### config.mk
export PLATFORM = ihp-sg13g2
export DESIGN_NAME = robo_sensor_filter
export DESIGN_NICKNAME = d
export VERILOG_FILES = /design/src/rtl/robo_pkg.sv /design/src/rtl/robo_debounce_ch.sv /design/src/rtl/robo_sensor_filter.sv
export SDC_FILE = /design/constraint.sdc
export NUM_CORES = 1
export LEC_CHECK = 0
export BUFFER_PORTS_ARGS = -buffer_cell sg13g2_buf_2
export CAP_MARGIN = 30
export CORE_AREA = 18 18 81 84
export DETAILED_ROUTE_END_ITERATION = 6
export DIE_AREA = 0 0 99 102
export SLEW_MARGIN = 10
export SYNTH_ARGS = -nofsm -noshare
export SYNTH_HDL_FRONTEND = slang
export SYNTH_SLANG_ARGS = --single-unit
### constraint.sdc
create_clock -name clock -period 1 [get_ports clock]
set_input_delay 0.25 -clock clock [delete_from_list [all_inputs] [get_ports clock]]
set_output_delay 0.25 -clock clock [all_outputs]
set_load 0.005 [all_outputs]
### src/rtl/robo_pkg.sv
// Shared constants for the robot sensor front end.
// Default filter timing plus sensor channel indices.
package robo_pkg;

  localparam int ROBO_TICK_DIV_DEF   = 4;
  localparam int ROBO_STABLE_CNT_DEF = 3;

  localparam int SENS_HEAD = 0;
  localparam int SENS_LEFT = 1;
  localparam int SENS_N    = 2;

endpackage

### src/rtl/robo_debounce_ch.sv
// One sensor channel: 2-flop synchronizer, run counter, output flop.
// Ports: clock, reset, tick (sample strobe), raw in; out level, flip strobe.
module robo_debounce_ch
  import robo_pkg::*;
#(
  parameter int STABLE_CNT = ROBO_STABLE_CNT_DEF
) (
  input  logic clock,
  input  logic reset,
  input  logic tick,
  input  logic raw,
  output logic out,
  output logic flip
);

  localparam int CW = $clog2(STABLE_CNT + 1);
  localparam logic [CW-1:0] LAST = CW'(STABLE_CNT - 1);

  logic [1:0]    sync;
  logic          s;
  logic [CW-1:0] cnt;

  assign s = sync[1];

  // High in the cycle whose edge will toggle out.
  assign flip = tick & (s != out) & (cnt == LAST);

  always_ff @(posedge clock) begin
    if (reset) begin
      sync <= '0;
      cnt  <= '0;
      out  <= 1'b0;
    end else begin
      sync <= {sync[0], raw};
      if (tick) begin
        if (s == out) begin
          cnt <= '0;
        end else if (flip) begin
          out <= s;
          cnt <= '0;
        end else begin
          cnt <= cnt + 1'b1;
        end
      end
    end
  end

endmodule

### src/rtl/robo_sensor_filter.sv
// Head/left obstacle sensor conditioner: shared sample prescaler,
// two debounced channels, and a pulse on any output toggle.
module robo_sensor_filter
  import robo_pkg::*;
#(
  parameter int TICK_DIV   = ROBO_TICK_DIV_DEF,
  parameter int STABLE_CNT = ROBO_STABLE_CNT_DEF
) (
  input  logic clock,
  input  logic reset,
  input  logic head_raw,
  input  logic left_raw,
  output logic head,
  output logic left,
  output logic changed
);

  localparam int PW =
    (TICK_DIV > 1) ? $clog2(TICK_DIV) : 1;
  localparam logic [PW-1:0] PMAX = PW'(TICK_DIV - 1);

  logic [PW-1:0]     pre;
  logic              tick;
  logic [SENS_N-1:0] raw_v;
  logic [SENS_N-1:0] out_v;
  logic [SENS_N-1:0] flip_v;

  assign tick = (pre == PMAX);

  assign raw_v[SENS_HEAD] = head_raw;
  assign raw_v[SENS_LEFT] = left_raw;
  assign head = out_v[SENS_HEAD];
  assign left = out_v[SENS_LEFT];

  robo_debounce_ch #(
    .STABLE_CNT(STABLE_CNT)
  ) u_head (
    .clock(clock),
    .reset(reset),
    .tick (tick),
    .raw  (raw_v[SENS_HEAD]),
    .out  (out_v[SENS_HEAD]),
    .flip (flip_v[SENS_HEAD])
  );

  robo_debounce_ch #(
    .STABLE_CNT(STABLE_CNT)
  ) u_left (
    .clock(clock),
    .reset(reset),
    .tick (tick),
    .raw  (raw_v[SENS_LEFT]),
    .out  (out_v[SENS_LEFT]),
    .flip (flip_v[SENS_LEFT])
  );

  always_ff @(posedge clock) begin
    if (reset) begin
      pre     <= '0;
      changed <= 1'b0;
    end else begin
      pre     <= tick ? '0 : pre + 1'b1;
      // OR of both strobes: simultaneous toggles yield one pulse.
      changed <= |flip_v;
    end
  end

endmodule

Word level (Yosys, flattened, before mapping). Cells that the tools add are included.

Add/subtract/negate cells: 3. Equality and inequality tests: 7. Muxes and demuxes: 4. Bitwise gates (word level): 6. Reductions and logical operators: 4.

Operator list (number): $mux W2 (4); $add A2 B1 Y2 const B (3); $eq A2 B2 Y1 const B (3); $reduce_and A3 Y1 (2); $and A1 B1 Y1 (4); $reduce_or A2 Y1 (2); $eq A1 B1 Y1 (2); $ne A1 B1 Y1 (2); $not A1 Y1 (2).

Register bits after elaboration: 13. Bits of input ports: 4. Output and inout bits: 3. Word-level logic and storage cells: 32.

Logic depth before layout (Yosys ltp). Gate-level depths: netlist (run 1).

Depth after elaboration: 5. Depth in mapped cells: 4. Gate-level depth less buffers: 3.

Hierarchy. A second synthesis (run 1) with hierarchy kept.

Cells, all modules: 52. Area total of the unflattened synthesis: 1016.1 µm².

By module, submodules not included: robo_debounce_ch (instances 2, cells an instance 21, area an instance 404.6 µm², seq. area each 244.9 µm²); robo_sensor_filter (instances 1, cells an instance 10, area an instance 206.8 µm², seq. area each 147.0 µm²).

Worst setup path after synthesis (run 1). No wires, ideal clock.

Path kind: register -> register. Start: register pre[0]. End: register u_head.cnt[1]. Setup time: 0.126 ns. Arrival: 0.547 ns. Data required time: 0.874 ns. Setup slack: 0.327 ns. Cell stages (with the launch flop): 5. Path buffers: 1. Clock period less this slack: 0.673 ns. Path through: dfrbpq_1 -> and2_2 -> buf_8 -> nand4_1 -> a21oi_1.

Word-level cells in the longest chain between the ends: 5.

Ends and longest elaborated chain: start: declaration (RTL line robo_sensor_filter.sv:22) `logic [PW-1:0] pre;`; start signal: assignment (RTL line robo_sensor_filter.sv:62) `pre <= tick ? '0 : pre + 1'b1;`; $eq A2 B2 Y1 (*) (RTL line robo_sensor_filter.sv:28) `assign tick = (pre == PMAX);`; $and A1 B1 Y1 (2 in a row) (RTL line robo_debounce_ch.sv:26) `assign flip = tick & (s != out) & (cnt == LAST);`; $mux W2 (RTL line robo_debounce_ch.sv:38) `end else if (flip) begin`; $mux W2 (RTL line robo_debounce_ch.sv:36) `if (s == out) begin`; end signal: assignment (RTL line robo_debounce_ch.sv:42) `cnt <= cnt + 1'b1;`; end: declaration (RTL line robo_debounce_ch.sv:21) `logic [CW-1:0] cnt;`.

Mark *: on every way between the ends. The rest lies on a longest branch, timed or not. A chain may end at the register's enable or synchronous reset.

Worst setup path after layout (run 1).
Start: register u_left.out. End: register u_left.cnt[0].

Word-level cells in the longest chain between the ends: 5. Elaborated cells between the ends (all ways): 6. Classes of those cells: eq/ne (2); mux (2); bitwise (2).

Ends and longest elaborated chain: start: declaration (RTL line robo_debounce_ch.sv:12) `output logic out,`; start signal: assignment (RTL line robo_debounce_ch.sv:39) `out <= s;`; $ne A1 B1 Y1 (RTL line robo_debounce_ch.sv:26); $and A1 B1 Y1 (2 in a row) (RTL line robo_debounce_ch.sv:26); $mux W2 (RTL line robo_debounce_ch.sv:38); $mux W2 (*) (RTL line robo_debounce_ch.sv:36); end signal: assignment (RTL line robo_debounce_ch.sv:42); end: declaration (RTL line robo_debounce_ch.sv:21).

Marks and branches as above.

==> results of run 1 <==
-- final timing paths --
kind | from | to
max reg2reg | u_left.out | u_left.cnt[0]
min | left_raw | u_left.sync[0]
max | u_left.out | u_left.cnt[0]
min reg2reg | u_left.sync[0] | u_left.sync[1]
-- layer usage --
layer / global-route usage / wire length, µm
Metal3: 0.0372 / 617
Metal4: 0 / 16
Metal5: 0 / 0
Metal2: 0.0447 / 631
-- stage by stage --
| stage | instance area [µm²] | cells | setup WS (ps) | hold slack, ps | utilization |
|---|---|---|---|---|---|
| after floorplan | 1120 | 68 | 327 | 246 | - |
| after global placement | 1150 | 73 | 291 | 251 | 0.288 |
| after detailed placement | 1150 | 73 | 288 | 253 | 0.288 |
| after CTS | 1190 | 77 | 244 | 213 | 0.296 |
| after global routing | 1190 | 77 | 179 | 200 | 0.296 |
| final | 1190 | 77 | 259 | 223 | 0.296 |
-- sequential cells by signal, summed over array words and instances, names as in the netlist --
signal	flops
changed	1
pre	2
u_head.cnt	2
u_head.out	1
u_head.sync	2
u_left.cnt	2
u_left.out	1
u_left.sync	2
-- placed cells by master (no fill, tap or decap), types with 2 or more instances in the layout --
| master | instances |
|---|---|
| o21ai_1 | 2 |
| buf_2 | 9 |
| nand2b_1 | 2 |
| a21oi_1 | 7 |
| nand2_1 | 5 |
| nand4_1 | 4 |
| dfrbpq_1 | 13 |
| nor2b_1 | 6 |
| nor2_1 | 2 |
| xor2_1 | 2 |
| nand3_1 | 4 |
| tiehi | 13 |
| inv_1 | 5 |
-- synthesized netlist by cell type --
cell	instances
inv_1	4
dfrbpq_1	13
xor2_1	2
xnor2_1	1
buf_8	1
nand3_1	4
and2_2	1
nor2_1	2
nor2b_1	6
nand2_1	5
o21ai_1	2
a21oi_1	7
buf_1	1
nand2b_1	2
nand4_1	4
tiehi	1
-- power by group through the flow --
stage	Sequential (mW)	Clock, mW	Combinational [mW]
2_1_floorplan	0.731	0	0.0266
3_3_place_gp	0.732	0	0.0302
3_5_place_dp	0.732	0	0.0307
4_1_cts	0.716	0.177	0.0308
5_1_grt	0.716	0.196	0.0347
6_report	0.718	0.163	0.0309
-- area by class of cell --
class	instances	area, µm²
fill	272	2820
sequential	13	637
multi-input combinational	36	339
tie	13	94.3
timing repair buffer	7	61.7
clock buffer	3	27.2
inverter	4	21.8
clock inverter	1	5.44
-- worst max-delay path, stage by stage (launching register included) --
cell	delay [ps]
dfrbpq_1	230
xor2_1	170
nand4_1	140
a21oi_1	90
-- cell families (layout without fill, tap and decap cells) --
kind of cell	Yosys count	after routing	synth area share
flops	13	13	0.615
buf+inv	6	15	0.0508
xor+xnor	3	3	0.0420
simple gates	24	24	0.207
other cells	1	13	0.00701
compound gates	9	9	0.0788
==> summary.md, run 1 <==
| Metric | Value |
|---|---|
| Total number of vias | about 390 |
| Port Buffers | 6 |
| Required @ worst endpoint | about 1100 ps |
| Comb pwr share | 0.034 |
| Rows | 17 |
| N_taps | 0 |
| Pins over their fanout limit | 0 |
| Post-DP HPWL | ~970 µm |
| Reg clk slew, reported paths | roughly 70 ps |
| Unrepaired setup endpoints after global routing | no |
| Power density cells | around 770 mW/mm² |
| Mean Syn Cell Area | approximately 19 µm² |
| Chip width | approximately 100 µm |
| Clock root buffer | buf_2 |
| Worst-Margin Slew | ~170 ps |
| I/O Pins | 7 |
| First-pass GRT wire length | about 2.1 mm |
| Setup TNS | 0 ps |
| WHS Path Cells | 2 |
| Hold crit path type | primary input to register |
| Via density | just over 5 |
| Tcrit/Tclk final | 0.741 |
| 1st-pass router iterations | 4 |
| Share of the yosys chip area belonging to registers | 0.615 |
| Slew headroom | 0.933 |
| Leading area contributor after synthesis | dfrbpq_1 |
| Min Tclk post-route | 741 ps |
| Share of the synthesized area in the top cell type | 0.615 |
| Mapped Area | between 0.001 and 0.0015 mm² |
| Clock sink count | 13 |
| Post-Route WL | roughly 1.3 mm |
| CTS max path bufs | 2 |
| Cts repair resizes | 0 |
| Syn. warnings | 1 |
| Final-report setup violation count | 0 |
| Gate Count Post-Synth | between 50 and 60 |
| Largest net degree at the start of global routing | 9 |
| Die Y | just over 100 µm |
| Endpoints failing hold | 0 |
| Share of post-route cells with drive strength above 1 | 0.130 |
| Clock network fraction of total power | 0.179 |
| CP Class | register to register |
| Core area | 0.00401 mm² |
| Initial Util | 0.258 |
| Layout area overhead | 14.5% |
| Arrival @ worst endpoint | 790 ps |
| Run status | completed |
| Max-cap viol count | 0 |
| Reg2reg path depth | 3 |
| CTS tree | done |
| Pwr Total | approximately 0.9 mW |
| FMAX | about 1.3 GHz |
| Die ar. | 0.0101 mm² |
| Initial DRC Count | 33 |
| # diodes | 0 |
| CP startpoint kind | register |
| Initial antenna violation count | 0 |
| Switching pwr | around 0.12 mW |
| Peak VDD IR | between 3000 and 4000 µV |
| Antenna Nets Post-Route | 0 |
| Netlist cell types | 16 |
| Number of global-route vias before repair | between 300 and 400 |
| Worst reg2reg setup slack | roughly 260 ps |
| Sequential Power Share | 0.788 |
| Final Skew | between 1 and 1.5 ps |
| Crit. End Element | register |
| Gr usage total | 0.0203 |
| Worst skew pair latency | approximately 170 ps |
| Pins Over Slew Limit | 0 |
| Post-CTS Setup Bufs | 0 |
| Gpl congestion | 0.460 |
| CP max FO | 3 |
| Pleak | ~180 nW |
| WL/cell | between 15 and 20 µm |
| Switch share | 0.135 |
| CTS H-Tree Depth | 1 |
| Flops & latches, synth | 13 |
| Synth top area cells | dfrbpq_1 61%, a21oi_1 6.1%, nor2b_1 5.3% |
| Final #Nets | about 80 |
| P_int | just under 0.8 mW |
| DRC viols | 0 |
| Hold_buf cts | 0 |
| Total grt overflow | 0 |
| CTS buffer count | 3 |
No activity file was read; power rests on OpenSTA's default activity.
==> inputs of run 2 (changes only) <==
==> constraint.sdc (replaced) <==
create_clock -name clock -period 0.8 [get_ports clock]
set_input_delay 0.2 -clock clock [delete_from_list [all_inputs] [get_ports clock]]
set_output_delay 0.2 -clock clock [all_outputs]
set_load 0.005 [all_outputs]
==> summary.md, run 2 (synthesized netlist as in run 1, its figures left out) <==
| Metric | Value |
|---|---|
| Reg2reg path depth | 4 (+1) |
| N_taps | 0 (unchanged) |
| CTS tree | done |
| Max-cap viol count | 0 (unchanged) |
| Initial antenna violation count | 0 (unchanged) |
| Initial Util | 0.258 (unchanged) |
| Gpl congestion | 0.460 (+0.20%) |
| Final #Nets | 83 (+1.2%) |
| Critical Path Max Stage Delay | 220 ps (about the same) |
| First-pass GRT wire length | 2.45 mm (+14%) |
| Required @ worst endpoint | 850 ps (-200 ps) |
| Pins over their fanout limit | 0 (unchanged) |
| FMAX | 1.36 GHz (+0.78%) |
| Total grt overflow | 0 (unchanged) |
| Layout area overhead | 15.9% |
| Initial DRC Count | 32 (-3.0%) |
| Final Skew | 4.68 ps (+3.56 ps) |
| Placed cell areas | 0.00116 mm² (+0.16%) |
| Unrepaired setup endpoints after global routing | no |
| Pleak | 178 nW (-1.1%) |
| Most common cell after layout, fill and taps aside | tiehi |
| Reg clk slew, reported paths | 70 ps (about the same) |
| Worst reg2reg setup slack | 60 ps (-190 ps) |
| Peak VDD IR | 5840 µV (+48%) |
| Run status | completed |
| CTS H-Tree Depth | 1 (unchanged) |
| Reg-to-reg endpoint | u_head.out |
| Most frequent cells in the layout | 13 x tiehi, 10 x dfrbpq_1, 10 x buf_2 |
| Highest metal used | Metal4 |
| Pwr Total | 1.15 mW (+26%) |
| Setup ws final | 64.4 ps (-194 ps) |
| I/O Pins | 7 (unchanged) |
| Chip width | 99 µm (unchanged) |
| Slowest cell on the critical path | dfrbpq_2 |
| Hold_buf cts | 0 (unchanged) |
| CTS buffer count | 3 (unchanged) |
| CP endpoint | u_head.out |
| Metal4 routed WL | 23 µm (+44%) |
| Crit. End Element | register |
| Clock root buffer | buf_2 |
| Final-report setup violation count | 0 (unchanged) |
| Arrival @ worst endpoint | 780 ps (about the same) |
| Clock sink count | 13 (unchanged) |
| Dpl cells | 73 (unchanged) |
| Slew headroom | 0.935 (+0.00184) |
| CTS max path bufs | 2 (unchanged) |
| Antenna Nets Post-Route | 0 (unchanged) |
| # diodes | 0 (unchanged) |
| Metal3 wire length | 659 µm (+6.8%) |
| 1st-pass router iterations | 4 (unchanged) |
| Metal2 Wirelength | 685 µm (+8.6%) |
| Pins Over Slew Limit | 0 (unchanged) |
| Die ar. | 0.0101 mm² (unchanged) |
| Tcrit/Tclk final | 0.919 (+0.178) |
| DRC viols | 0 (unchanged) |
| Via density | 5.32 (+4.5%) |
| Largest net degree at the start of global routing | 9 (unchanged) |
| Total number of vias | 415 (+5.9%) |
| Hold crit path type | primary input to register |
| WL/cell | 17.5 µm (+6.7%) |
| Min Tclk post-route | 736 ps (-5.75 ps) |
| Reg-to-reg startpoint | pre[0] |
| Core area | 0.00401 mm² (unchanged) |
| Worst-Margin Slew | 163 ps (-4.62 ps) |
| Final cell count without fillers | 78 (+1.3%) |
| Post-route cell area | 0.00120 mm² (+1.2%) |
| Post-Route WL | 1.37 mm (+8.1%) |
| Share of post-route cells with drive strength above 1 | 0.179 (+0.0496) |
| Endpoints failing hold | 0 (unchanged) |
| Number of global-route vias before repair | 448 (+18%) |
| Setup TNS | 0 ps (unchanged) |
| Post-DP HPWL | 998 µm (+2.8%) |
| Power density cells | 956 mW/mm² (+24%) |
| CP max FO | 8 (+5) |
| Crit path cell chain | and2_2 > buf_1 > nand3_1 > a21oi_1 |
| Die Y | 102 µm (unchanged) |
| CP Launch Point | pre[0] |
| CP Class | register to register |
| Port Buffers | 6 (unchanged) |
| Worst skew pair latency | 170 ps (about the same) |
| Gr usage total | 0.0229 (+0.00261) |
| CP startpoint kind | register |
| Dpl ws | 76.6 ps (-211 ps) |
| Rows | 17 (unchanged) |
[run 2: cell count changes in the layout (fill, tap and decap cells not counted)]
cell,previous run,this run
dfrbpq_1,13,10
dfrbpq_2,0,3
buf_2,9,10
[run 2: critical path, delay by kind of cell, from the launching register on]
kind / cells / cell delay [ps]
compound gates: 1 / 70
buf+inv: 1 / 90
flops: 1 / 220
simple gates: 2 / 230
[run 2: power breakdown]
group	switching [mW]	internal (mW)
sequential	0.00741	0.892
clock	0.128	0.0792
combinational	0.0237	0.0173
total	0.159	0.989
[run 2: area by class of cell]
class,instances,area (µm²)
Clock buffer,3,27.2
Clock inverter,1,5.44
Fill cell,275,2810
Inverter,4,21.8
Multi-Input combinational cell,36,339
Sequential cell,13,642
Tie cell,13,94.3
Timing Repair Buffer,8,70.8
[run 2: stage by stage]
step	utilization	hold WS [ps]
finish	0.300	169
global route	0.300	143
CTS	0.296	162
detailed placement	0.288	250
global placement	0.288	249
floorplan	-	246
[run 2: per-layer routing]
metal / vias to the layer above / track usage
Metal5: - / 0
Metal4: 0 / 0
Metal3: 10 / 0.0427
Metal2: 180 / 0.0494
Metal1: 225 / -
[run 2: worst min path at each step]
stage	startpoint	to	slack, ps	depth (start not counted)
2_1_floorplan	u_head.sync[0]	u_head.sync[1]	250	1
3_3_place_gp	u_head.sync[0]	u_head.sync[1]	250	1
3_5_place_dp	u_left.sync[0]	u_left.sync[1]	250	1
4_1_cts	left_raw	u_left.sync[0]	160	2
5_1_grt	left_raw	u_left.sync[0]	140	2
6_report	left_raw	u_left.sync[0]	170	2
[run 2: timing repair]
item                       CTS  global route
resized for setup            0             3
setup endpoints to repair    0             5
setup buffers                0             1
==> inputs of run 3 (changes only) <==
--- a/config.mk
+++ b/config.mk
@@ -5,11 +5,11 @@
 export SDC_FILE = /design/constraint.sdc
 export NUM_CORES = 1
 export LEC_CHECK = 0
-export BUFFER_PORTS_ARGS = -buffer_cell sg13g2_buf_2
 export CAP_MARGIN = 30
 export CORE_AREA = 18 18 81 84
 export DETAILED_ROUTE_END_ITERATION = 6
 export DIE_AREA = 0 0 99 102
+export DONT_BUFFER_PORTS = 1
 export SLEW_MARGIN = 10
 export SYNTH_ARGS = -nofsm -noshare
 export SYNTH_HDL_FRONTEND = slang
==> summary.md, run 3 (synthesized netlist as in run 1, its figures left out) <==
| Metric | Value |
|---|---|
| Run status | completed |
| Metal2 GRT Util | 0.0395 (-0.00987) |
| Slew headroom | 0.941 (+0.00618) |
| Post-route cell area | 0.00114 mm² (-5.1%) |
| Post-Route WL | 1.27 mm (-7.3%) |
| Initial DRC Count | 41 (+28%) |
| Peak VDD IR | 5560 µV (-4.8%) |
| N_taps | 0 (unchanged) |
| Power density cells | 990 mW/mm² (+3.6%) |
| CP Class | register to register |
| Post-CTS Setup Bufs | 0 (unchanged) |
| Sequential Power Share | 0.796 (+0.012) |
| Die Y | 102 µm (unchanged) |
| Final-report setup violation count | 0 (unchanged) |
| Post-DP HPWL | 911 µm (-8.7%) |
| Metal3 Use GR | 0.0398 (-0.00297) |
| Final #Nets | 77 (-7.2%) |
| Unrepaired setup endpoints after global routing | no |
| Core area | 0.00401 mm² (unchanged) |
| Endpoints failing hold | 0 (unchanged) |
| Most frequent cells in the layout | 13 x dfrbpq_1, 13 x tiehi, 7 x a21oi_1 |
| FMAX | 1.35 GHz (-0.71%) |
| CTS max path bufs | 2 (unchanged) |
| Initial antenna violation count | 0 (unchanged) |
| Multi-input logic area | 339 µm² (unchanged) |
| 1st-pass router iterations | 4 (unchanged) |
| Clock sink count | 13 (unchanged) |
| Tcrit/Tclk final | 0.926 (+0.00658) |
| Crit. End Element | register |
| Worst reg2reg setup slack | 60 ps (about the same) |
| Clock root buffer | buf_2 |
| WL/cell | 17.6 µm (+0.41%) |
| Reg clk slew, reported paths | 70 ps (about the same) |
| WHS Path Cells | 1 (-1) |
| Total number of vias | 377 (-9.2%) |
| Worst-Margin Slew | 148 ps (-15.5 ps) |
| Gpl congestion | 0.460 (-0.13%) |
| Placed cell areas | 0.00111 mm² (-4.2%) |
| Layout area overhead | 9.98% |
| Switching pwr | 0.147 mW (-7.8%) |
| Reg-to-reg startpoint | pre[0] |
| Number of global-route vias before repair | 387 (-14%) |
| Reg-to-reg endpoint | u_head.cnt[0] |
| Min Tclk post-route | 741 ps (+5.27 ps) |
| CP startpoint kind | register |
| Pwr Total | 1.13 mW (-1.8%) |
| Share of post-route cells with drive strength above 1 | 0.0556 (-0.124) |
| CTS H-Tree Depth | 1 (unchanged) |
| Chip width | 99 µm (unchanged) |
| Switch share | 0.130 (-0.00853) |
| Reg2reg path depth | 3 (-1) |
| Gr usage total | 0.0199 (-0.00302) |
| Antenna Nets Post-Route | 0 (unchanged) |
| Critical Path Max Stage Delay | 230 ps (about the same) |
| # diodes | 0 (unchanged) |
| I/O Pins | 7 (unchanged) |
| Required @ worst endpoint | 850 ps (about the same) |
| Largest net degree at the start of global routing | 14 (+5) |
| Final Skew | 2.61 ps (-2.07 ps) |
| Die ar. | 0.0101 mm² (unchanged) |
| Pins Over Slew Limit | 0 (unchanged) |
| Crit path cell chain | and2_2 > nand4_1 > a21oi_1 |
| CP max FO | 8 (unchanged) |
| First-pass GRT wire length | 2.10 mm (-14%) |
| Total grt overflow | 0 (unchanged) |
| Comb pwr share | 0.026 (-0.010) |
| Worst Hold End | u_left.sync[0] |
| Initial Util | 0.258 (unchanged) |
| Metal4 Resource Use GR | 0 (unchanged) |
| Pins over their fanout limit | 0 (unchanged) |
| Max-cap viol count | 0 (unchanged) |
| DRC viols | 0 (unchanged) |
| P_int | 0.981 mW (-0.79%) |
| Port Buffers | 0 (-6) |
| CTS tree | done |
| Final cell count without fillers | 72 (-7.7%) |
| Setup TNS | 0 ps (unchanged) |
| Worst Hold Launch | reset |
| Clock network fraction of total power | 0.179 (about the same) |
| Most Crowded Layer GR | Metal3 |
| Filler cells | 281 (+2.2%) |
| Reg area | 637 µm² (-0.85%) |
| Hold crit path type | primary input to register |
| Arrival @ worst endpoint | 790 ps (about the same) |
| CTS buffer count | 3 (unchanged) |
| Via density | 5.24 (-1.6%) |
| Dpl cells | 68 (-6.8%) |
| Slowest cell on the critical path | dfrbpq_1 |
| Pleak | 180 nW (+1.4%) |
| Worst skew pair latency | 170 ps (about the same) |
| Hold_buf cts | 0 (unchanged) |
| Rows | 17 (unchanged) |
==> run 3: changes by cell type in the layout (fill, tap and decap cells not counted) <==
| cell | delta |
|---|---|
| dfrbpq_2 | -3 |
| dfrbpq_1 | +3 |
| buf_1 | +1 |
| buf_2 | -7 |
==> run 3: worst max path at each step <==
stage	cells after the start	end	from	slack [ps]
3_5_place_dp	3	u_left.cnt[1]	pre[0]	100
2_1_floorplan	4	u_head.cnt[1]	pre[0]	130
3_3_place_gp	3	u_left.cnt[1]	pre[0]	120
6_report	3	u_head.cnt[0]	pre[0]	60
4_1_cts	3	u_head.cnt[0]	pre[0]	60
5_1_grt	3	u_left.cnt[1]	pre[0]	0.4
==> run 3: final cells by class <==
class / count / share of cell area
timing repair buffer: 2 / 0.0127
inverter: 4 / 0.0191
clock buffer: 3 / 0.0239
sequential: 13 / 0.559
multi-input combinational: 36 / 0.298
clock inverter: 1 / 0.00478
tie: 13 / 0.0828
==> run 3: through the flow <==
| step | setup WS, ps | hold WS [ps] | util |
|---|---|---|---|
| finish | 59.2 | 74.6 | 0.284 |
| global route | 0.376 | 55.9 | 0.284 |
| CTS | 56.8 | 70.4 | 0.284 |
| detailed placement | 104 | 248 | 0.276 |
| global placement | 116 | 245 | 0.276 |
| floorplan | 127 | 246 | - |
==> run 3: repair_timing <==
| action | in CTS | in global routing |
|---|---|---|
| endpoints found under the setup margin | 0 | 3 |
| hold endpoints to repair | 0 | 0 |
| gates resized for setup | 0 | 0 |
==> run 3: per-layer routing <==
layer	wire, µm	vias to the layer above
Metal1	-	214
Metal2	614	153
Metal3	632	10
Metal4	20	0
Metal5	0	-
==> run 3: power groups by stage <==
| stage | clock [mW] | sequential (mW) | combinational (mW) |
|---|---|---|---|
| finish | 0.201 | 0.897 | 0.0290 |
| detailed placement | 0 | 0.915 | 0.0279 |
| floorplan | 0 | 0.914 | 0.0333 |
| global placement | 0 | 0.914 | 0.0273 |
| CTS | 0.216 | 0.896 | 0.0284 |
| global route | 0.243 | 0.895 | 0.0331 |
==> run 3: critical path: cells and delay by family (launching register included) <==
kind | cells | cell delay (ps)
DFF | 1 | 230
AOI/OAI and AO/OA | 1 | 90
and+or+nand+nor | 2 | 310
